This run uses the ASAP7 PDK with modified .lib files. The gates' delay, capacitance and power values were changed, so the results differ from those of the original ASAP7. The other PDK files (.lef, .gds, wire RC) are unchanged.

File: config.mk
export PLATFORM = asap7
export DESIGN_NAME = rv_instr_encoder
export DESIGN_NICKNAME = d
export VERILOG_FILES = /design/src/rtl/rv_pkg.sv /design/src/rtl/sync_fifo.sv /design/src/rtl/rv_instr_encoder.sv
export SDC_FILE = /design/constraint.sdc
export NUM_CORES = 1
export LEC_CHECK = 0
export BC_NLDM_LIB_FILES = /design/modified/asap7sc7p5t_AO_RVT_FF_nldm_211120.lib /design/modified/asap7sc7p5t_INVBUF_RVT_FF_nldm_220122.lib /design/modified/asap7sc7p5t_OA_RVT_FF_nldm_211120.lib /design/modified/asap7sc7p5t_SIMPLE_RVT_FF_nldm_211120.lib /design/modified/asap7sc7p5t_SEQ_RVT_FF_nldm_220123.lib
export BUFFER_PORTS_ARGS = -buffer_cell BUFx2_ASAP7_75t_R
export CORE_MARGIN = 0.5
export CORE_UTILIZATION = 25
export CORNER = BC
export DETAILED_ROUTE_END_ITERATION = 12
export PLACE_DENSITY_LB_ADDON = 0.08
export SETUP_SLACK_MARGIN = 30.0
export SLEW_MARGIN = 20
export SYNTH_ARGS = -nofsm -noshare
export SYNTH_HDL_FRONTEND = slang
export SYNTH_SLANG_ARGS = --single-unit
File: constraint.sdc
# times in ps, capacitances in fF
create_clock -name clk -period 705 [get_ports clk]
set_clock_uncertainty 10 [all_clocks]
set_input_delay 141 -clock clk [delete_from_list [all_inputs] [get_ports clk]]
set_output_delay 141 -clock clk [all_outputs]
set_load 0.5 [all_outputs]
File: src/rtl/rv_pkg.sv
// Shared RV32I encoding constants for the instruction encoder and its users.
// Holds the format codes (same values as the controller's ImmSrc), the
// major opcodes, common funct3 values and a signed-range helper.
package rv_pkg;

  typedef enum logic [2:0] {
    FMT_I = 3'b000,
    FMT_S = 3'b001,
    FMT_B = 3'b010,
    FMT_U = 3'b011,
    FMT_J = 3'b100,
    FMT_R = 3'b111
  } fmt_e;

  localparam logic [6:0] OP_ALU    = 7'b0110011;
  localparam logic [6:0] OP_ALUI   = 7'b0010011;
  localparam logic [6:0] OP_LOAD   = 7'b0000011;
  localparam logic [6:0] OP_STORE  = 7'b0100011;
  localparam logic [6:0] OP_BRANCH = 7'b1100011;
  localparam logic [6:0] OP_LUI    = 7'b0110111;
  localparam logic [6:0] OP_AUIPC  = 7'b0010111;
  localparam logic [6:0] OP_JAL    = 7'b1101111;
  localparam logic [6:0] OP_JALR   = 7'b1100111;
  localparam logic [6:0] OP_XORID  = 7'b0001011;

  localparam logic [2:0] F3_ADD = 3'b000;
  localparam logic [2:0] F3_SLL = 3'b001;
  localparam logic [2:0] F3_LW  = 3'b010;
  localparam logic [2:0] F3_SW  = 3'b010;
  localparam logic [2:0] F3_XOR = 3'b100;
  localparam logic [2:0] F3_SR  = 3'b101;
  localparam logic [2:0] F3_BEQ = 3'b000;
  localparam logic [2:0] F3_BNE = 3'b001;

  // True when v, read as two's complement, fits a signed field of 'bits'
  // bits: everything from bit (bits-1) upward must be a pure sign extension.
  function automatic logic fits_signed(input logic [31:0] v, input int unsigned bits);
    logic [31:0] hi;
    hi = 32'($signed(v) >>> (bits - 1));
    return (hi == 32'h0000_0000) || (hi == 32'hFFFF_FFFF);
  endfunction

endpackage

File: src/rtl/sync_fifo.sv
// Synchronous FIFO with registered storage and a registered occupancy count.
// Ports:
//   clk_i, rst_ni       clock, synchronous active-low reset
//   push_i, wdata_i     write side (ignored when full)
//   pop_i, rdata_o      read side; rdata_o is the current head (ignored when empty)
//   full_o, empty_o     status from the registered count
//   count_o             number of stored entries
module sync_fifo #(
  parameter int unsigned WIDTH = 32,
  parameter int unsigned DEPTH = 4
) (
  input  logic                       clk_i,
  input  logic                       rst_ni,
  input  logic                       push_i,
  input  logic [WIDTH-1:0]           wdata_i,
  input  logic                       pop_i,
  output logic [WIDTH-1:0]           rdata_o,
  output logic                       full_o,
  output logic                       empty_o,
  output logic [$clog2(DEPTH):0]     count_o
);

  localparam int unsigned AW = $clog2(DEPTH);

  logic [WIDTH-1:0] mem_q [DEPTH];
  logic [AW-1:0]    wr_ptr_q, rd_ptr_q;
  logic [AW:0]      cnt_q;
  logic             do_push, do_pop;

  assign full_o  = (cnt_q == (AW+1)'(DEPTH));
  assign empty_o = (cnt_q == '0);
  assign count_o = cnt_q;
  assign rdata_o = mem_q[rd_ptr_q];

  assign do_push = push_i && !full_o;
  assign do_pop  = pop_i && !empty_o;

  always_ff @(posedge clk_i) begin
    if (!rst_ni) begin
      wr_ptr_q <= '0;
      rd_ptr_q <= '0;
      cnt_q    <= '0;
      for (int i = 0; i < int'(DEPTH); i++) mem_q[i] <= '0;
    end else begin
      if (do_push) begin
        mem_q[wr_ptr_q] <= wdata_i;
        wr_ptr_q        <= wr_ptr_q + AW'(1);
      end
      if (do_pop) rd_ptr_q <= rd_ptr_q + AW'(1);
      case ({do_push, do_pop})
        2'b10:   cnt_q <= cnt_q + (AW+1)'(1);
        2'b01:   cnt_q <= cnt_q - (AW+1)'(1);
        default: cnt_q <= cnt_q;
      endcase
    end
  end

endmodule

File: src/rtl/rv_instr_encoder.sv
// Streaming RV32I instruction encoder used to load programs into IMEM.
// Field bundles are packed into instruction words, range-checked, buffered
// in a small FIFO and written to IMEM at sequential word addresses.
// Ports:
//   clk, reset                 clock, synchronous active-low reset
//   in_valid/in_ready          field bundle handshake
//   fmt, opcode, funct3, funct7, rd, rs1, rs2, imm   instruction fields
//   mem_we/mem_ready           IMEM write handshake
//   mem_addr, mem_wdata        IMEM byte address and encoded word
//   flush, done                end-of-program request and indication
//   err, err_count             reject pulse and saturating reject count
//   wrapped                    sticky, address counter has wrapped
module rv_instr_encoder
  import rv_pkg::*;
#(
  parameter logic [31:0] BASE_ADDR  = 32'h0000_0000,
  parameter int unsigned IMEM_WORDS = 256,
  parameter int unsigned FIFO_DEPTH = 4
) (
  input  logic        clk,
  input  logic        reset,
  input  logic        in_valid,
  output logic        in_ready,
  input  logic [2:0]  fmt,
  input  logic [6:0]  opcode,
  input  logic [2:0]  funct3,
  input  logic [6:0]  funct7,
  input  logic [4:0]  rd,
  input  logic [4:0]  rs1,
  input  logic [4:0]  rs2,
  input  logic [31:0] imm,
  output logic        mem_we,
  input  logic        mem_ready,
  output logic [31:0] mem_addr,
  output logic [31:0] mem_wdata,
  input  logic        flush,
  output logic        done,
  output logic        err,
  output logic [7:0]  err_count,
  output logic        wrapped
);

  localparam int unsigned CW = $clog2(FIFO_DEPTH) + 1;
  localparam int unsigned IW = (IMEM_WORDS > 1) ? $clog2(IMEM_WORDS) : 1;
  localparam logic [IW-1:0] LAST_IDX = IW'(IMEM_WORDS - 1);

  logic [31:0]   word;
  logic          legal;
  logic          is_shift;
  logic          accept, push, pop;
  logic          fifo_full, fifo_empty;
  logic [CW-1:0] fifo_count;

  logic [31:0]   addr_d, addr_q;
  logic [IW-1:0] widx_d, widx_q;
  logic          wrapped_d, wrapped_q;
  logic          err_d, err_q;
  logic [7:0]    err_cnt_d, err_cnt_q;
  logic          done_d, done_q;

  // Shift-immediates reuse the I slot: funct7 on top, shamt in imm[4:0].
  assign is_shift = (opcode == OP_ALUI) && ((funct3 == F3_SLL) || (funct3 == F3_SR));

  always_comb begin
    word  = '0;
    legal = 1'b0;
    case (fmt_e'(fmt))
      FMT_R: begin
        word  = {funct7, rs2, rs1, funct3, rd, opcode};
        legal = 1'b1;
      end
      FMT_I: begin
        if (is_shift) begin
          word  = {funct7, imm[4:0], rs1, funct3, rd, opcode};
          legal = (imm[31:5] == '0);
        end else begin
          word  = {imm[11:0], rs1, funct3, rd, opcode};
          legal = fits_signed(imm, 12);
        end
      end
      FMT_S: begin
        word  = {imm[11:5], rs2, rs1, funct3, imm[4:0], opcode};
        legal = fits_signed(imm, 12);
      end
      FMT_B: begin
        word  = {imm[12], imm[10:5], rs2, rs1, funct3, imm[4:1], imm[11], opcode};
        legal = fits_signed(imm, 13) && !imm[0];
      end
      FMT_U: begin
        word  = {imm[31:12], rd, opcode};
        legal = (imm[11:0] == '0);
      end
      FMT_J: begin
        word  = {imm[20], imm[10:1], imm[11], imm[19:12], rd, opcode};
        legal = fits_signed(imm, 21) && !imm[0];
      end
      default: begin
        word  = '0;
        legal = 1'b0;
      end
    endcase
  end

  // Readiness depends only on the registered FIFO count, never on mem_ready.
  assign in_ready = reset && !fifo_full;
  assign accept   = in_valid && in_ready;
  assign push     = accept && legal;
  assign mem_we   = !fifo_empty;
  assign pop      = mem_we && mem_ready;

  sync_fifo #(
    .WIDTH (32),
    .DEPTH (FIFO_DEPTH)
  ) u_fifo (
    .clk_i   (clk),
    .rst_ni  (reset),
    .push_i  (push),
    .wdata_i (word),
    .pop_i   (pop),
    .rdata_o (mem_wdata),
    .full_o  (fifo_full),
    .empty_o (fifo_empty),
    .count_o (fifo_count)
  );

  always_comb begin
    addr_d    = addr_q;
    widx_d    = widx_q;
    wrapped_d = wrapped_q;
    if (pop) begin
      if (widx_q == LAST_IDX) begin
        addr_d    = BASE_ADDR;
        widx_d    = '0;
        wrapped_d = 1'b1;
      end else begin
        addr_d = addr_q + 32'd4;
        widx_d = widx_q + IW'(1);
      end
    end
    err_d     = accept && !legal;
    err_cnt_d = err_cnt_q;
    if (err_d && (err_cnt_q != 8'hFF)) err_cnt_d = err_cnt_q + 8'd1;
    done_d = flush && (fifo_count == '0) && !accept;
  end

  always_ff @(posedge clk) begin
    if (!reset) begin
      addr_q    <= BASE_ADDR;
      widx_q    <= '0;
      wrapped_q <= 1'b0;
      err_q     <= 1'b0;
      err_cnt_q <= '0;
      done_q    <= 1'b0;
    end else begin
      addr_q    <= addr_d;
      widx_q    <= widx_d;
      wrapped_q <= wrapped_d;
      err_q     <= err_d;
      err_cnt_q <= err_cnt_d;
      done_q    <= done_d;
    end
  end

  assign mem_addr  = addr_q;
  assign wrapped   = wrapped_q;
  assign err       = err_q;
  assign err_count = err_cnt_q;
  assign done      = done_q;

endmodule

File: asap7_excerpts/config.mk
# Some lines of asap7/config.mk
# A value set with ?= is a default, which the design's own settings replace.
export DONT_USE_CELLS          = *x1p*_ASAP7* *xp*_ASAP7*
export DONT_USE_CELLS          += SDF* ICG*
export IO_PLACER_H             ?= M4
export IO_PLACER_V             ?= M5
export MIN_ROUTING_LAYER       ?= M2
export MIN_CLK_ROUTING_LAYER   ?= M4
export MAX_ROUTING_LAYER       ?= M7
File: asap7_excerpts/tech.lef
# Some lines of asap7/lef/asap7_tech_1x_201209.lef
LAYER M2
  TYPE ROUTING ;
  DIRECTION HORIZONTAL ;
  WIDTH 0.018 ;
  PITCH 0.045 0.036 ;
END M2
LAYER M3
  TYPE ROUTING ;
  DIRECTION VERTICAL ;
  PITCH 0.036 ;
  WIDTH 0.018 ;
END M3
LAYER M4
  TYPE ROUTING ;
  DIRECTION HORIZONTAL ;
  PITCH 0.048 ;
  WIDTH 0.024 ;
END M4
LAYER M5
  TYPE ROUTING ;
  DIRECTION VERTICAL ;
  PITCH 0.048 ;
  WIDTH 0.024 ;
END M5
LAYER M6
  TYPE ROUTING ;
  DIRECTION HORIZONTAL ;
  PITCH 0.064 ;
  WIDTH 0.032 ;
END M6
LAYER M7
  TYPE ROUTING ;
  DIRECTION VERTICAL ;
  PITCH 0.064 ;
  WIDTH 0.032 ;
  TYPE ROUTING ;
  DIRECTION VERTICAL ;
END M7
# Some lines of asap7/lef/asap7sc7p5t_28_R_1x_220121a.lef
SITE asap7sc7p5t
  CLASS CORE ;
  SIZE 0.054 BY 0.270 ;
END asap7sc7p5t
File: asap7_excerpts/setRC.tcl
# Some lines of asap7/setRC.tcl
# Resistance in kohm and capacitance in fF, per um of wire. Final timing uses extracted values instead.
set_layer_rc -layer M2 -resistance 4.62311E-02 -capacitance 1.84542E-01
set_layer_rc -layer M3 -resistance 3.63251E-02 -capacitance 1.53955E-01
set_layer_rc -layer M4 -resistance 2.03083E-02 -capacitance 1.89434E-01
set_layer_rc -layer M5 -resistance 1.93005E-02 -capacitance 1.71593E-01
set_layer_rc -layer M6 -resistance 1.18619E-02 -capacitance 1.76146E-01
set_layer_rc -layer M7 -resistance 1.25311E-02 -capacitance 1.47030E-01
set_wire_rc -signal -resistance 3.23151E-02 -capacitance 1.73323E-01
set_wire_rc -clock -resistance 5.13971E-02 -capacitance 1.44549E-01
File: asap7_excerpts/modified/cells.lib
/* modified .lib: these are not the original PDK's values */
/* An excerpt, not the whole library; the values are the modified ones that the flow read. Cells:
   for some kinds of gate, the type with the most total area after synthesis of the first run. It
   also covers part of the worst setup path after synthesis of the first run. Some of that path's
   arcs have their delay table, with only the index points near the path's slews and loads. Further
   tables are examples, with their first few index points only. Units and nominal conditions, the
   same in each file, are given once. Other cells, attributes and tables are omitted. */
/* /design/modified/asap7sc7p5t_AO_RVT_FF_nldm_211120.lib (modified) */
library (asap7sc7p5t_AO_RVT_FF_nldm_211120) {
  delay_model : table_lookup;
  capacitive_load_unit (1,ff);
  leakage_power_unit : "1pW";
  time_unit : "1ps";
  voltage_unit : "1V";
  nom_voltage : 0.77;
  lu_table_template (delay_template_7x7_x1) {
    variable_1 : input_net_transition;
    variable_2 : total_output_net_capacitance;
  }
  power_lut_template (power_template_7x7_x1) {
    variable_1 : input_transition_time;
    variable_2 : total_output_net_capacitance;
  }
  cell (AO21x1_ASAP7_75t_R) {
    area : 0.08748;
    leakage_power () {
      value : 87.7562;
    }
    pin (Y) {
      direction : output;
      function : "(A1 * A2) + (B)";
      timing () {
        related_pin : "A1";
        timing_sense : positive_unate;
        timing_type : combinational;
        cell_rise (delay_template_7x7_x1) {
          index_1 ("5, 10, 20");
          index_2 ("0.72, 1.44, 2.88");
          values ( \
            "16.2433, 19.2398, 24.607", \
            "17.3998, 20.4013, 25.7614", \
            "19.3148, 22.3711, 27.7882" \
          );
        }
      }
      internal_power () {
        related_pin : "B";
        when : "(!A1 * !A2)";
        rise_power (power_template_7x7_x1) {
          index_1 ("5, 10, 20");
          index_2 ("0.72, 1.44, 2.88");
          values ( \
            "0.137019, 0.143465, 0.149056", \
            "0.13044, 0.135744, 0.14153", \
            "0.126588, 0.131396, 0.137507" \
          );
        }
      }
    }
    pin (A1) {
      direction : input;
      capacitance : 0.626208;
    }
    pin (A2) {
      direction : input;
      capacitance : 0.640515;
    }
    pin (B) {
      direction : input;
      capacitance : 0.640808;
    }
  }
}
/* /design/modified/asap7sc7p5t_INVBUF_RVT_FF_nldm_220122.lib (modified) */
library (asap7sc7p5t_INVBUF_RVT_FF_nldm_211120) {
  lu_table_template (delay_template_7x7_x1) {
    variable_1 : input_net_transition;
    variable_2 : total_output_net_capacitance;
  }
  cell (BUFx2_ASAP7_75t_R) {
    area : 0.0729;
    leakage_power () {
      value : 85.239;
    }
    pin (Y) {
      direction : output;
      function : "A";
    }
    pin (A) {
      direction : input;
      capacitance : 0.646287;
    }
  }
  cell (BUFx3_ASAP7_75t_R) {
    area : 0.08748;
    pin (Y) {
      direction : output;
      function : "A";
      timing () {
        related_pin : "A";
        timing_sense : positive_unate;
        timing_type : combinational;
        cell_fall (delay_template_7x7_x1) {
          index_1 ("5, 10, 20, 40");
          index_2 ("5.76, 11.52, 23.04");
          values ( \
            "13.2017, 17.0398, 24.3008", \
            "14.4883, 18.328, 25.5999", \
            "16.9568, 20.8067, 28.0728", \
            "20.8229, 24.7486, 32.0491" \
          );
        }
      }
    }
    pin (A) {
      direction : input;
      capacitance : 0.776735;
    }
  }
  cell (INVx1_ASAP7_75t_R) {
    area : 0.04374;
    leakage_power () {
      value : 23.4837;
    }
    pin (Y) {
      direction : output;
      function : "!A";
      timing () {
        related_pin : "A";
        timing_sense : negative_unate;
        timing_type : combinational;
        cell_fall (delay_template_7x7_x1) {
          index_1 ("5, 10");
          index_2 ("0.72, 1.44, 2.88");
          values ( \
            "4.03646, 5.48576, 8.36724", \
            "5.08297, 6.82557, 9.77794" \
          );
        }
      }
    }
    pin (A) {
      direction : input;
      capacitance : 0.663205;
    }
  }
}
/* /design/modified/asap7sc7p5t_OA_RVT_FF_nldm_211120.lib (modified) */
library (asap7sc7p5t_OA_RVT_FF_nldm_211120) {
  lu_table_template (delay_template_7x7_x1) {
    variable_1 : input_net_transition;
    variable_2 : total_output_net_capacitance;
  }
  cell (OA211x2_ASAP7_75t_R) {
    area : 0.11664;
    leakage_power () {
      value : 148.325;
    }
    pin (Y) {
      direction : output;
      function : "(A1 * B * C) + (A2 * B * C)";
      timing () {
        related_pin : "A1";
        timing_sense : positive_unate;
        timing_type : combinational;
        cell_rise (delay_template_7x7_x1) {
          index_1 ("5, 10");
          index_2 ("1.44, 2.88");
          values ( \
            "14.1321, 16.2378", \
            "15.1685, 17.2043" \
          );
        }
      }
    }
    pin (A1) {
      direction : input;
      capacitance : 0.438344;
    }
    pin (A2) {
      direction : input;
      capacitance : 0.462039;
    }
    pin (B) {
      direction : input;
      capacitance : 0.353984;
    }
    pin (C) {
      direction : input;
      capacitance : 0.362281;
    }
  }
}
/* /design/modified/asap7sc7p5t_SIMPLE_RVT_FF_nldm_211120.lib (modified) */
library (asap7sc7p5t_SIMPLE_RVT_FF_nldm_250407) {
  lu_table_template (delay_template_7x7) {
    variable_1 : input_net_transition;
    variable_2 : total_output_net_capacitance;
  }
  power_lut_template (power_template_7x7) {
    variable_1 : input_transition_time;
    variable_2 : total_output_net_capacitance;
  }
  cell (AND2x4_ASAP7_75t_R) {
    area : 0.1458;
    pin (Y) {
      direction : output;
      function : "(A * B)";
      timing () {
        related_pin : "B";
        timing_sense : positive_unate;
        timing_type : combinational;
        cell_rise (delay_template_7x7) {
          index_1 ("5, 10, 20, 40");
          index_2 ("2.88, 5.76, 11.52");
          values ( \
            "14.8922, 17.5379, 22.1126", \
            "16.4367, 19.0783, 23.6528", \
            "19.1696, 21.8268, 26.3998", \
            "22.7217, 25.416, 30.0698" \
          );
        }
      }
    }
    pin (A) {
      direction : input;
      capacitance : 1.17342;
    }
    pin (B) {
      direction : input;
      capacitance : 1.13079;
    }
  }
  cell (AND3x1_ASAP7_75t_R) {
    area : 0.08748;
    cell_leakage_power : 83.1822;
    leakage_power () {
      value : 83.1822;
    }
    pin (Y) {
      direction : output;
      function : "(A * B * C)";
      internal_power () {
        related_pin : "C";
        rise_power (power_template_7x7) {
          index_1 ("5, 10");
          index_2 ("0.72, 1.44");
          values ( \
            "0.517839, 0.531901", \
            "0.502569, 0.51648" \
          );
        }
      }
    }
    pin (A) {
      direction : input;
      capacitance : 0.679455;
    }
    pin (B) {
      direction : input;
      capacitance : 0.636945;
    }
    pin (C) {
      direction : input;
      capacitance : 0.671234;
    }
  }
  cell (NAND2x1_ASAP7_75t_R) {
    area : 0.08748;
    cell_leakage_power : 52.5764;
    leakage_power () {
      value : 52.5764;
    }
    pin (Y) {
      direction : output;
      function : "(!A) + (!B)";
      timing () {
        related_pin : "A";
        timing_sense : negative_unate;
        timing_type : combinational;
        cell_rise (delay_template_7x7) {
          index_1 ("5, 10");
          index_2 ("0.72, 1.44, 2.88");
          values ( \
            "7.52229, 9.46448, 13.2398", \
            "9.11216, 11.066, 14.867" \
          );
        }
      }
    }
    pin (A) {
      direction : input;
      capacitance : 1.02503;
    }
    pin (B) {
      direction : input;
      capacitance : 1.02652;
    }
  }
  cell (NOR2x1_ASAP7_75t_R) {
    area : 0.08748;
    cell_leakage_power : 40.3682;
    leakage_power () {
      value : 40.3682;
    }
    pin (Y) {
      direction : output;
      function : "(!A * !B)";
      timing () {
        related_pin : "A";
        timing_sense : negative_unate;
        timing_type : combinational;
        cell_rise (delay_template_7x7) {
          index_1 ("5, 10");
          index_2 ("0.72, 1.44, 2.88");
          values ( \
            "7.07036, 9.03887, 12.889", \
            "8.34035, 10.3717, 14.2411" \
          );
        }
      }
    }
    pin (A) {
      direction : input;
      capacitance : 0.936918;
    }
    pin (B) {
      direction : input;
      capacitance : 0.949603;
    }
  }
  cell (OR4x1_ASAP7_75t_R) {
    area : 0.10206;
    cell_leakage_power : 79.2165;
    leakage_power () {
      value : 79.2165;
    }
    pin (Y) {
      direction : output;
      function : "(A) + (B) + (C) + (D)";
    }
    pin (A) {
      direction : input;
      capacitance : 0.788316;
    }
    pin (B) {
      direction : input;
      capacitance : 0.736374;
    }
    pin (C) {
      direction : input;
      capacitance : 0.734801;
    }
    pin (D) {
      direction : input;
      capacitance : 0.756532;
    }
  }
  cell (OR4x2_ASAP7_75t_R) {
    area : 0.11664;
    pin (Y) {
      direction : output;
      function : "(A) + (B) + (C) + (D)";
      timing () {
        related_pin : "C";
        timing_sense : positive_unate;
        timing_type : combinational;
        cell_fall (delay_template_7x7) {
          index_1 ("10, 20, 40, 80");
          index_2 ("1.44, 2.88, 5.76");
          values ( \
            "33.6447, 37.0845, 42.5918", \
            "35.4606, 38.899, 44.4063", \
            "39.0066, 42.4518, 47.968", \
            "44.6151, 48.1855, 53.8931" \
          );
        }
      }
    }
    pin (A) {
      direction : input;
      capacitance : 0.788344;
    }
    pin (B) {
      direction : input;
      capacitance : 0.736764;
    }
    pin (C) {
      direction : input;
      capacitance : 0.73402;
    }
    pin (D) {
      direction : input;
      capacitance : 0.755658;
    }
  }
  cell (TIELOx1_ASAP7_75t_R) {
    area : 0.04374;
    cell_leakage_power : 1.75863;
    leakage_power () {
      value : 1.75863;
    }
    pin (L) {
      direction : output;
      function : "0";
    }
  }
  cell (XNOR2x1_ASAP7_75t_R) {
    area : 0.17496;
    pin (Y) {
      direction : output;
      function : "(A * B) + (!A * !B)";
      timing () {
        related_pin : "B";
        timing_sense : non_unate;
        timing_type : combinational;
        cell_rise (delay_template_7x7) {
          index_1 ("5, 10, 20");
          index_2 ("0.72, 1.44");
          values ( \
            "5.69206, 7.16674", \
            "6.61009, 8.07576", \
            "7.96685, 9.67776" \
          );
        }
      }
    }
    pin (A) {
      direction : input;
      capacitance : 1.69803;
    }
    pin (B) {
      direction : input;
      capacitance : 1.71623;
    }
  }
  cell (XNOR2x2_ASAP7_75t_R) {
    area : 0.16038;
    cell_leakage_power : 196.044;
    leakage_power () {
      value : 196.044;
    }
    pin (Y) {
      direction : output;
      function : "(A * B) + (!A * !B)";
    }
    pin (A) {
      direction : input;
      capacitance : 1.09306;
    }
    pin (B) {
      direction : input;
      capacitance : 1.02448;
    }
  }
}
/* /design/modified/asap7sc7p5t_SEQ_RVT_FF_nldm_220123.lib (modified) */
library (asap7sc7p5t_SEQ_RVT_FF_nldm_220123) {
  lu_table_template (delay_template_7x7) {
    variable_1 : input_net_transition;
    variable_2 : total_output_net_capacitance;
  }
  power_lut_template (passive_power_template_7x1) {
    variable_1 : input_transition_time;
  }
  cell (DFFHQNx1_ASAP7_75t_R) {
    area : 0.2916;
    leakage_power () {
      value : 116.037;
    }
    pin (QN) {
      direction : output;
      function : "IQN";
      timing () {
        related_pin : "CLK";
        timing_sense : non_unate;
        timing_type : rising_edge;
        cell_rise (delay_template_7x7) {
          index_1 ("5, 10, 20");
          index_2 ("0.72, 1.44, 2.88");
          values ( \
            "37.8055, 41.5365, 47.6368", \
            "39.5671, 43.2536, 49.3609", \
            "42.4387, 46.172, 52.2712" \
          );
        }
      }
    }
    pin (CLK) {
      direction : input;
      capacitance : 0.584651;
      internal_power () {
        when : "(!D * !QN)";
        fall_power (passive_power_template_7x1) {
          index_1 ("5, 10, 20");
          values ( \
            "1.00731, 0.999183, 0.991947" \
          );
        }
      }
    }
    pin (D) {
      direction : input;
      capacitance : 0.695912;
    }
    ff (IQN,IQNN) {
      clocked_on : "CLK";
      next_state : "!D";
    }
  }
}
Results with the modified .lib:
### Word-level counts from Yosys, hierarchy flattened

Memory sizes are Yosys's and may differ from the RTL's. A register that Yosys moved wholly into a read port is not among the register bits.
Cells that the tools add are included.

| storage, ports and cells | value |
|---|---|
| memory bits (writable) | 128 |
| word-level logic and storage cells | 81 |
| output and inout bits | 77 |
| register bits after elaboration | 58 |
| memories | 1 |
| input port bits | 72 |

Memory list:

| name | words | width | read ports | clocked after memory_dff | write ports | line | source |
|---|---|---|---|---|---|---|---|
| u_fifo.mem_q | 4 | 32 | 1 | 1 | 4 | sync_fifo.sv:25 | `logic [WIDTH-1:0] mem_q [DEPTH];` |

| operators by class | value |
|---|---|
| equal/unequal tests | 16 |
| multiplexer cells | 16 |
| reductions and logical operators | 32 |
| add/sub/neg operators | 7 |

Operators by type and width:

| operator | count |
|---|---|
| case mux 32 bit (6 select lines) | 1 |
| == test 32 bit (second input constant) | 3 |
| zero test 32 bit | 3 |
| two-way mux 32 bit | 3 |
| adder 32 x 3 -> 32 bit (second input constant) | 1 |
| OR reduction 32 bit | 1 |
| zero test 27 bit | 1 |
| adder 8 x 1 -> 8 bit (second input constant) | 2 |
| logical AND 1 bit | 13 |
| == test 3 bit (second input constant) | 4 |
| zero test 12 bit | 1 |
| == test 8 bit (second input constant) | 1 |
| two-way mux 8 bit | 1 |
| inequality test 8 bit (second input constant) | 1 |
| == test 7 x 5 -> 1 bit (second input constant) | 1 |
| == test 3 x 1 -> 1 bit (second input constant) | 2 |
| == test 3 x 2 -> 1 bit (second input constant) | 2 |
| zero test 3 bit | 2 |
| two-way mux 1 bit | 6 |
| two-way mux 2 bit | 3 |
| case mux 1 bit (6 select lines) | 1 |
| case mux 3 bit (2 select lines) | 1 |
| zero test 1 bit | 5 |
| adder 2 x 1 -> 2 bit (second input constant) | 2 |
| other kinds (7) | 10 |

### Depth between registers and ports, before layout

Gate-level depths: netlist of the first run.

| depth | value |
|---|---|
| depth in word-level cells | 12 |
| gate-level depth with buffers | 11 |
| depth with buffers taken out | 9 |

### Cells and area by module

Synthesis of the first run repeated with hierarchy kept, for this count alone.

| second synthesis, totals | value |
|---|---|
| cell total of the unflattened synthesis | 1332 |
| area, all modules | 157.362 um2 |

Modules (own cells, without submodules):

| module | times used | sequential area each (um2) | cells each | area an instance (um2) |
|---|---|---|---|---|
| sync_fifo | 1 | 39.949 | 893 | 105.822 |
| rv_instr_encoder | 1 | 14.288 | 439 | 51.540 |

### Least setup slack after synthesis of the first run

Ideal clock, no wire load.

| timing path | value |
|---|---|
| path type | input to register |
| from | input mem_ready |
| to | register addr_q[26], in the netlist mem_addr[26] |
| arrival time | 387.8 ps |
| stages | 10 |
| buffers on the path | 2 |
| required time | 678.2 ps |
| path slack | 290.5 ps |
| setup time | 16.8 ps |
| cell sequence | INVx1 > OR5x2 > OR4x2 > OR5x1 > BUFx3 > OR4x1 > BUFx6f > OR4x1 > XNOR2x1 > AND2x4 |

| on the way | value |
|---|---|
| cells in the longest elaborated chain, start to end | 1 |

RTL lines:

| element | line | source |
|---|---|---|
| from (decl) | rv_instr_encoder.sv:33 | `input logic mem_ready,` |
| logical AND 1 bit | rv_instr_encoder.sv:109 | `assign pop = mem_we && mem_ready;` |
| to (signal assigned) | rv_instr_encoder.sv:155 | `addr_q <= addr_d;` |
| to (decl) | rv_instr_encoder.sv:54 | `logic [31:0] addr_d, addr_q;` |

No other way between the ends.
A chain may end at the register's enable or synchronous reset.

### The excerpt's cells in the synthesized netlist of the first run

Cells by type:

| cell | count | area (um2) |
|---|---|---|
| DFFHQNx1 | 186 | 54.238 |
| AO21x1 | 221 | 19.333 |
| AND3x1 | 188 | 16.446 |
| INVx1 | 190 | 8.311 |
| BUFx2 | 78 | 5.686 |
| NAND2x1 | 59 | 5.161 |
| OA211x2 | 42 | 4.899 |
| NOR2x1 | 37 | 3.237 |
| OR4x1 | 22 | 2.245 |
| XNOR2x2 | 14 | 2.245 |
| XNOR2x1 | 4 | 0.700 |
| OR4x2 | 3 | 0.350 |
| AND2x4 | 2 | 0.292 |
| BUFx3 | 1 | 0.087 |
| TIELOx1 | 1 | 0.044 |
| types not in the excerpt (20) | 123 | 13.807 |
| all cells | 1171 | 137.081 |

### Slew, load and delay along the worst setup path after synthesis of the first run

Ideal clock, no wire load.

| start of the path | value |
|---|---|
| path type | input to register |
| input arrival | 141.0 ps |

Arcs:

| cell | arc | edges | input slew (ps) | fanout | load capacitance (fF) | cell delay (ps) |
|---|---|---|---|---|---|---|
| INVx1 | A to Y | rise to fall | 0.0 | 4 | 2.74 | 6.7 |
| OR5x2 | C to Y | fall to fall | 12.1 | 6 | 4.67 | 47.7 |
| OR4x2 | C to Y | fall to fall | 23.9 | 5 | 3.97 | 41.7 |
| OR5x1 | E to Y | fall to fall | 19.9 | 1 | 0.78 | 35.7 |
| BUFx3 | A to Y | fall to fall | 12.7 | 8 | 6.37 | 15.6 |
| OR4x1 | D to Y | fall to fall | 11.0 | 1 | 1.49 | 30.9 |
| BUFx6f | A to Y | fall to fall | 15.1 | 10 | 8.01 | 14.1 |
| OR4x1 | D to Y | fall to fall | 8.3 | 1 | 1.72 | 31.3 |
| XNOR2x1 | B to Y | fall to rise | 16.4 | 1 | 1.13 | 8.4 |
| AND2x4 | B to Y | rise to rise | 11.0 | 1 | 0.70 | 14.7 |

| end of the path | value |
|---|---|
| arrival time | 387.8 ps |
| required time | 678.2 ps |
| path slack | 290.5 ps |

Results with the modified .lib:
==> impl_metrics.toml, run 1 <==
[clock_tree]
cts_buffers = 17
hold_buffers = 0
clk_pin_slew_ps = 10
postCtsSetupBuffers = 0
clockRootBuffer = "BUFx8"
htreeDepth = 4
cts_resized = 0
clk_path_buf_depth = 2
cts_tree = "built"
cts.sinks = 186
insertion_delay_ps = 53

[worst_setup_path]
critical_path.slowest_cell = "OR3x1"
crit_path_end_kind = "flip-flop"
worstReg2RegStart = "u_fifo.count_o[0]"
arrival_ps = 506
crit_type = "in2reg"
worstPathRequired_ps = 737
worst_path_largest_cell_delay_ps = 103
critPathMaxFanout = 33
rrSetupSlack_ps = 310
path_cells = "BUFx2, INVx1, AND5x1, AO32x1, OAI21x1, AO31x2, OR3x1, AND3x1, AO21x1"
endpoint = "u_fifo.mem_q[3][23]"
crit_path_start_kind = "input port"
critical_path.startpoint = "fmt[2]"
reg2reg_depth = 8
r2r-end = "mem_addr[26]"

[drt]
drc = 0
routed_wl_um = 3820
vias_per_cell = 7.15
wl_m3_um = 1810
drt_iter0_markers = 312
post_drt_wl_per_cell_um = 2.63
vias = 10400
wl_m2_um = 1700
dr.pass1.iters = 4
ant_nets = 0
m4WireLength_um = 206

[floorplan]
die_w_um = 24.4
core_area_um2 = 542
die-area_um2 = 596
initial_core_util_pct = 25.3
die_h_um = 24.4
placement_rows = 86
io_pins = 149

[timing]
setup_viol = 0
fmax_mhz = 2110
period_needed_ps = 475
finalHoldViolCount = 0
fin_crit_sh_pct = 67.3
tightest_slew_ps = 221
slew_headroom_pct = 30.9
rsz0062_at_grt = "false"
whs_ps = 33.9
drv_slew = 0
fin_tns_setup_ps = 0

[synthesis]
synthArstFlopShare_pct = 0
avgSynthCellArea_um2 = 0.117
synth-main-ff-cell = "DFFHQNx1"
yosys_register_bits = 186
synth.area.top_cells = "DFFHQNx1 (40%), AO21x1 (14%), AND3x1 (12%)"
synth_top_area_share_pct = 39.6
synth_cell_type_count = 35
synth_top_cell_by_area = "DFFHQNx1"
yosys_warnings = 1
synth_area_um2 = 137
ys_seq_area_share_pct = 39.6
synthCells = 1171

[placed_design]
dp.cells = 1420
gp_congestion = 0.534
dp_hpwl_um = 2480
io_buffer_count = 146

[pwr]
design_power_total_mw = 1.08
power.leakage_nw = 106
powerDensity_mw_per_mm2 = 6910
ir_worst_vdd_mv = 2.02

[flow_run]
maxCapViolations = 0

[outcome]
outcome = "complete, no violations"

[worst_hold_path]
hp-class = "reg2reg"
hold_depth = 1

[global_routing]
grt_pass1_wl_um = 5580
overflow = 0
grt_pass1_vias = 9552
grt_max_degree = 143
grt_usage_pct = 7.86

[finish]
layout_commonest_cell = "AO21x1"
final_cells = 1453
final_util_pct = 28.7
drive_gt1_share_pct = 23.9
nets = 1340
area_growth_pct = 13.6
most-common-layout-cells = "AO21x1 (221), INVx1 (190), AND3x1 (188)"
num_antenna_cells = 0
## worst min path at each step
stage | start | endpoint | slack (ps)
2_1_floorplan | wrapped | wrapped | 32
3_3_place_gp | wrapped | wrapped | 34
3_5_place_dp | wrapped | wrapped | 34
4_1_cts | wrapped | wrapped | 35
5_1_grt | wrapped | wrapped | 36
6_report | wrapped | wrapped | 34
## synthesized netlist by cell type, types with 2 or more instances
cell	number
BUFx2	78
OR5x1	6
OAI21x1	11
AND2x2	21
OR4x1	22
OR3x4	7
AO32x1	3
XOR2x2	3
AO21x1	221
DFFHQNx1	186
NOR2x1	37
AND4x1	9
OR4x2	3
OR3x1	19
NAND2x1	59
AOI21x1	4
AND2x4	2
AO222x2	7
AO221x1	2
OA211x2	42
OR2x2	10
AND3x1	188
INVx1	190
NOR3x1	2
XNOR2x1	4
XNOR2x2	14
AO22x1	8
AND5x1	2
OA21x2	5
## metrics by stage
stage	worst slack, ps	instance area (µm²)
floorplan	290	137
global placement	185	148
detailed placement	175	148
CTS	235	155
global route	218	156
finish	230	156
## cells by family (layout without fill, tap and decap cells)
family / after synthesis / count (layout) / synth area share (%)
buf+inv: 270 / 379 / 10.4
simple gates: 388 / 388 / 25.8
compound gates: 305 / 305 / 21.8
other cells: 1 / 2 / 0.0319
xor+xnor: 21 / 21 / 2.50
flops: 186 / 186 / 39.6
## critical path, delay by kind of cell
kind,cells,cell delay [ps]
simple gates,3,181
buf+inv,2,70
compound gates,4,97
## per-layer routing
| layer | up-vias | share of wire (%) | global-route usage, % |
|---|---|---|---|
| M7 | - | 0 | 0 |
| M1 | 4139 | - | - |
| M6 | 0 | 0 | 0 |
| M3 | 387 | 47 | 15.2 |
| M5 | 0 | 2.6 | 2.10 |
| M2 | 5761 | 44 | 18.6 |
| M4 | 102 | 5.4 | 2.52 |
## sequential cells by signal (all words and copies together) (netlist names), named ones only
| signal | count |
|---|---|
| done | 1 |
| err | 1 |
| err_count | 8 |
| mem_addr | 30 |
| u_fifo.count_o | 3 |
| u_fifo.mem_q | 128 |
| u_fifo.rd_ptr_q | 2 |
| u_fifo.wr_ptr_q | 2 |
| widx_q | 8 |
| wrapped | 1 |
## area by class of cell
type	instances	area, µm²
fillers	2568	386
well taps	172	5.02
repair buffers	157	12.0
clock buffers	23	6.28
clock inverters	9	1.24
inverters	190	8.31
tie cells	2	0.0875
multi-input cells	714	68.6
flip-flops and latches	186	54.3
## report_power, final
part / switching (mW) / internal, mW / total (mW)
Combinational: 0.0440 / 0.0329 / 0.0770
Sequential: 0.00245 / 0.559 / 0.561
Clock: 0.196 / 0.243 / 0.438
Total: 0.242 / 0.834 / 1.08
Note: power is estimated with default switching activity, not from simulation.
==> run 2: changes to the inputs <==
clock period = 451 ps   (was 705 ps; I/O delays follow)
Results with the modified .lib:
==> run 2 against run 1 <==
Effect of this change: largest cell class unchanged; die area unchanged; combinational power increased by 56%; worst hold slack improved by 0.42 ps; design area increased by 0.89%; first-iteration DRC count decreased by 2.2%.
==> impl_metrics.toml, run 2 (synthesized netlist as in run 1, its figures left out) <==
[global_routing]
overflow = 0
grt_max_degree = 76
grt_pass1_wl_um = 5570
grt_usage_pct = 7.83
grt_pass1_vias = 9607

[finish]
drive_gt1_share_pct = 24.5
final_cells = 1464
most-common-layout-cells = "AO21x1 (221), INVx1 (190), AND3x1 (188)"
area_growth_pct = 14.6
layout_commonest_cell = "AO21x1"
num_antenna_cells = 0
largest_reg_flops = 128
nets = 1351
regMostFlops = "u_fifo.mem_q"

[pwr]
combPwrFrac_pct = 7.1
p_int_mw = 1.27
p_switching_mw = 0.402
power_frac_seq_pct = 52.3
ir_worst_vdd_mv = 3.61
clockPowerShare_pct = 40.6
powerDensity_mw_per_mm2 = 10700
p_sw_share_pct = 24.0
design_power_total_mw = 1.68
power.leakage_nw = 108

[timing]
slew_headroom_pct = 41.9
tightest_slew_ps = 186
fmax_mhz = 2620
rsz0062_at_grt = "false"
period_needed_ps = 382
fin_crit_sh_pct = 84.7
fin_tns_setup_ps = 0
drv_slew = 0
finalHoldViolCount = 0
setup_viol = 0

[clock_tree]
cts_buffers = 17
cts_resized = 0
hold_buffers = 0
htreeDepth = 4
clockRootBuffer = "BUFx8"
cts_tree = "built"
clk_pin_slew_ps = 10
insertion_delay_ps = 52
postCtsSetupBuffers = 0
cts.sinks = 186
clk_path_buf_depth = 2

[drt]
wl_m2_um = 1660
routed_wl_um = 3830
drt_iter0_markers = 305
m4WireLength_um = 237
wl_m3_um = 1820
dr.pass1.iters = 4
post_drt_wl_per_cell_um = 2.62
vias = 10500
vias_per_cell = 7.19
ant_nets = 0
drc = 0

[placed_design]
dp_hpwl_um = 2500
gp_congestion = 0.528
dp.cells = 1432
io_buffer_count = 146

[flow_run]
maxCapViolations = 0

[worst_setup_path]
critPathMaxFanout = 33
worstPathRequired_ps = 351
endpoint = "mem_wdata[25]"
arrival_ps = 282
reg2reg_depth = 9
crit_path_start_kind = "flip-flop"
r2r-end = "mem_addr[13]"
crit_path_end_kind = "primary output"
rrSetupSlack_ps = 74
crit_type = "reg2out"
worstReg2RegStart = "u_fifo.count_o[0]"

[floorplan]
io_pins = 149
initial_core_util_pct = 25.3
core_area_um2 = 542
die_w_um = 24.4
die_h_um = 24.4
placement_rows = 86
die-area_um2 = 596

[outcome]
outcome = "complete, no violations"

[worst_hold_path]
hp-class = "in2reg"
-- run 2: changes by cell type in the layout (fill, tap and decap cells not counted), moves of 2 or more --
| cell | previous run | this run |
|---|---|---|
| BUFx6f | 2 | 6 |
| BUFx4f | 4 | 1 |
| CKINVDCx8 | 0 | 2 |
| INVx3 | 3 | 1 |
| BUFx3 | 8 | 16 |
| INVx6 | 0 | 4 |
-- run 2: area by class of cell --
cell class | count | area [µm²]
inverter | 190 | 8.31
clock buffer | 18 | 5.42
tie | 2 | 0.0875
timing repair buffer | 168 | 12.9
tap | 172 | 5.02
fill | 2575 | 385
multi-input combinational | 714 | 68.6
sequential | 186 | 54.3
clock inverter | 14 | 2.52
-- run 2: power by group through the flow --
stage	registers [mW]	logic, mW	clock network, mW
finish	0.876	0.120	0.679
global route	0.875	0.126	0.714
CTS	0.877	0.121	0.694
detailed placement	0.901	0.121	0
global placement	0.901	0.122	0
floorplan	0.900	0.0843	0
-- run 2: critical path, stage by stage, from the launching register on --
cell	delay, ps
DFFHQNx1	40
BUFx3	32
INVx1	62
OA211x2	42
AO21x1	28
BUFx2	14
-- run 2: through the flow --
stage / hold slack, ps / setup slack, ps / util [%] / cell area, µm²
after floorplan: 32.1 / 87.3 / - / 137
after global placement: 34.1 / 49.0 / 27.5 / 149
after detailed placement: 34.0 / 48.1 / 27.5 / 149
after CTS: 29.1 / 53.6 / 29.0 / 157
after global routing: 31.7 / 43.9 / 29.0 / 157
final: 34.3 / 69.2 / 29.0 / 157
-- run 2: how the worst min path moves through the flow --
stage	cells after the start	to	startpoint
after detailed placement	1	wrapped	wrapped
after global placement	1	wrapped	wrapped
final	2	done	flush
after floorplan	1	wrapped	wrapped
after global routing	2	done	flush
after CTS	2	done	flush
-- run 2: layer usage --
metal  track usage [%]  share of wire (%)  vias to the layer above
M5                2.25                2.9                        0
M1                   -                  -                     4161
M7                   0                  0                        -
M2                18.2                 43                     5833
M3                15.3                 48                      429
M6                   0                  0                        0
M4                2.41                6.2                      102
==> run 3: changes to the inputs <==
clock period = 350 ps   (was 451 ps; I/O delays follow)
Results with the modified .lib:
==> run 3 against run 2 <==
Effect of this change: via count rose by 0.88%; clock power rose by 46%; highest routed layer unchanged; critical path depth rose by 4; sequential share of layout area fell by 1.4 points; clock-buffer cell count rose by 3; combinational power rose by 37%; first-iteration DRC count fell by 12%; flip-flop and latch count did not move; worst hold slack got worse by 22 ps; critical path type is now reg2reg; global-route usage rose by 0.12 points; core utilization rose by 1.2 points.
==> impl_metrics.toml, run 3 (synthesized netlist as in run 1, its figures left out) <==
[finish]
most-common-layout-cells = "AO21x1 (221), INVx1 (190), AND3x1 (187)"
layout_commonest_cell = "AO21x1"
largest_reg_flops = 128
num_antenna_cells = 0
drive_gt1_share_pct = 27.2
final_util_pct = 30.2
nets = 1396
regMostFlops = "u_fifo.mem_q"
area_growth_pct = 19.3

[clock_tree]
cts_tree = "built"
clockRootBuffer = "BUFx8"
clk_pin_slew_ps = 14
cts.sinks = 186
clk_path_buf_depth = 2
insertion_delay_ps = 53
cts_buffers = 17
htreeDepth = 4

[global_routing]
grt_usage_pct = 7.95
overflow = 0
grt_pass1_vias = 9665
grt_pass1_wl_um = 5650
grt_max_degree = 136

[floorplan]
die-area_um2 = 596
io_pins = 149
placement_rows = 86
core_area_um2 = 542
die_h_um = 24.4
initial_core_util_pct = 25.3
die_w_um = 24.4

[pwr]
power.leakage_nw = 116
powerDensity_mw_per_mm2 = 14000
ir_worst_vdd_mv = 4.51

[drt]
drc = 0
dr.pass1.iters = 4
post_drt_wl_per_cell_um = 2.57
ant_nets = 0
drt_iter0_markers = 267
vias_per_cell = 7.04
routed_wl_um = 3880
vias = 10600

[timing]
fmax_mhz = 3170
rsz0062_at_grt = "true"
fin_crit_sh_pct = 90.2
finalHoldViolCount = 0
period_needed_ps = 316
fin_tns_setup_ps = 0
slew_headroom_pct = 72.1
drv_slew = 0
tightest_slew_ps = 89.1
setup_viol = 0

[worst_setup_path]
crit_path_start_kind = "flip-flop"
worstPathRequired_ps = 382
crit_path_end_kind = "flip-flop"
crit_type = "reg2reg"
critPathMaxFanout = 7
arrival_ps = 347

[placed_design]
dp_hpwl_um = 2610
io_buffer_count = 146
gp_congestion = 0.536

[flow_run]
maxCapViolations = 0

[outcome]
outcome = "complete, no violations"

[worst_hold_path]
hp-class = "in2reg"
## run 3: cell types whose count changed in the layout (fill, tap and decap cells not counted), sizes merged
cell | before | now
BUF | 186 | 234
INV | 199 | 193
CKINVDC | 5 | 8
## run 3: area by class of cell
| type | count | area, µm² |
|---|---|---|
| Clock inverter | 11 | 2.95 |
| Timing Repair Buffer | 213 | 17.5 |
| Fill cell | 2608 | 378 |
| Inverter | 190 | 8.31 |
| Tie cell | 2 | 0.0875 |
| Tap cell | 172 | 5.02 |
| Clock buffer | 21 | 6.74 |
| Sequential cell | 186 | 54.3 |
| Multi-Input combinational cell | 714 | 68.6 |
## run 3: layer usage
| layer | share of wire, % | global-route usage (%) | wire length (µm) | up-vias |
|---|---|---|---|---|
| M4 | 5.8 | 2.32 | 225 | 121 |
| M6 | 0 | 0 | 0 | 0 |
| M7 | 0 | 0 | 0 | - |
| M1 | - | - | - | 4248 |
| M3 | 48 | 15.8 | 1870 | 405 |
| M5 | 3.5 | 2.51 | 136 | 0 |
| M2 | 42 | 18.1 | 1650 | 5844 |
## run 3: worst max-delay path, cell delays in order, from the launching register on
cell	delay (ps)
DFFHQNx1	46
OR4x1	33
OR5x2	42
OR4x2	36
OR5x1	32
BUFx3	17
OR3x4	36
OR2x2	20
XNOR2x2	16
AND2x2	14
## run 3: final timing paths
kind              slack, ps   startpoint  cells past startpoint           end
setup / recovery         34  mem_addr[2]                      9  mem_addr[20]
hold / removal           12        flush                      2          done
setup reg to reg         34  mem_addr[2]                      9  mem_addr[20]
hold reg to reg          34      wrapped                      1       wrapped
## run 3: what timing repair did
| item | 4_1_cts | 5_1_grt |
|---|---|---|
| setup endpoints to repair | 21 | 9 |
| setup buffers | 3 | 3 |
| hold endpoints to repair | 0 | 0 |
| pin swaps | 1 | 1 |
| resized for setup | 1 | 0 |
| hold buffers | 0 | 0 |
## run 3: through the flow
step	total power, mW	instances	instance area, µm²	hold WS (ps)	setup WS, ps
5_1_grt	2.34	1509	164	6.37	28.0
2_1_floorplan	1.27	1172	137	32.1	4.59
6_report	2.29	1509	164	12.5	34.3
3_3_place_gp	1.33	1470	153	34.0	6.18
4_1_cts	2.30	1505	163	8.49	33.9
3_5_place_dp	1.32	1470	153	33.7	5.31
## run 3: power by group
group	total, mW	internal [mW]	leakage, nW	switching (mW)
Sequential	1.13	1.12	23.7	0.00335
Clock	0.993	0.556	7.58	0.437
Combinational	0.165	0.0730	84.5	0.0923
Total	2.29	1.75	116	0.533
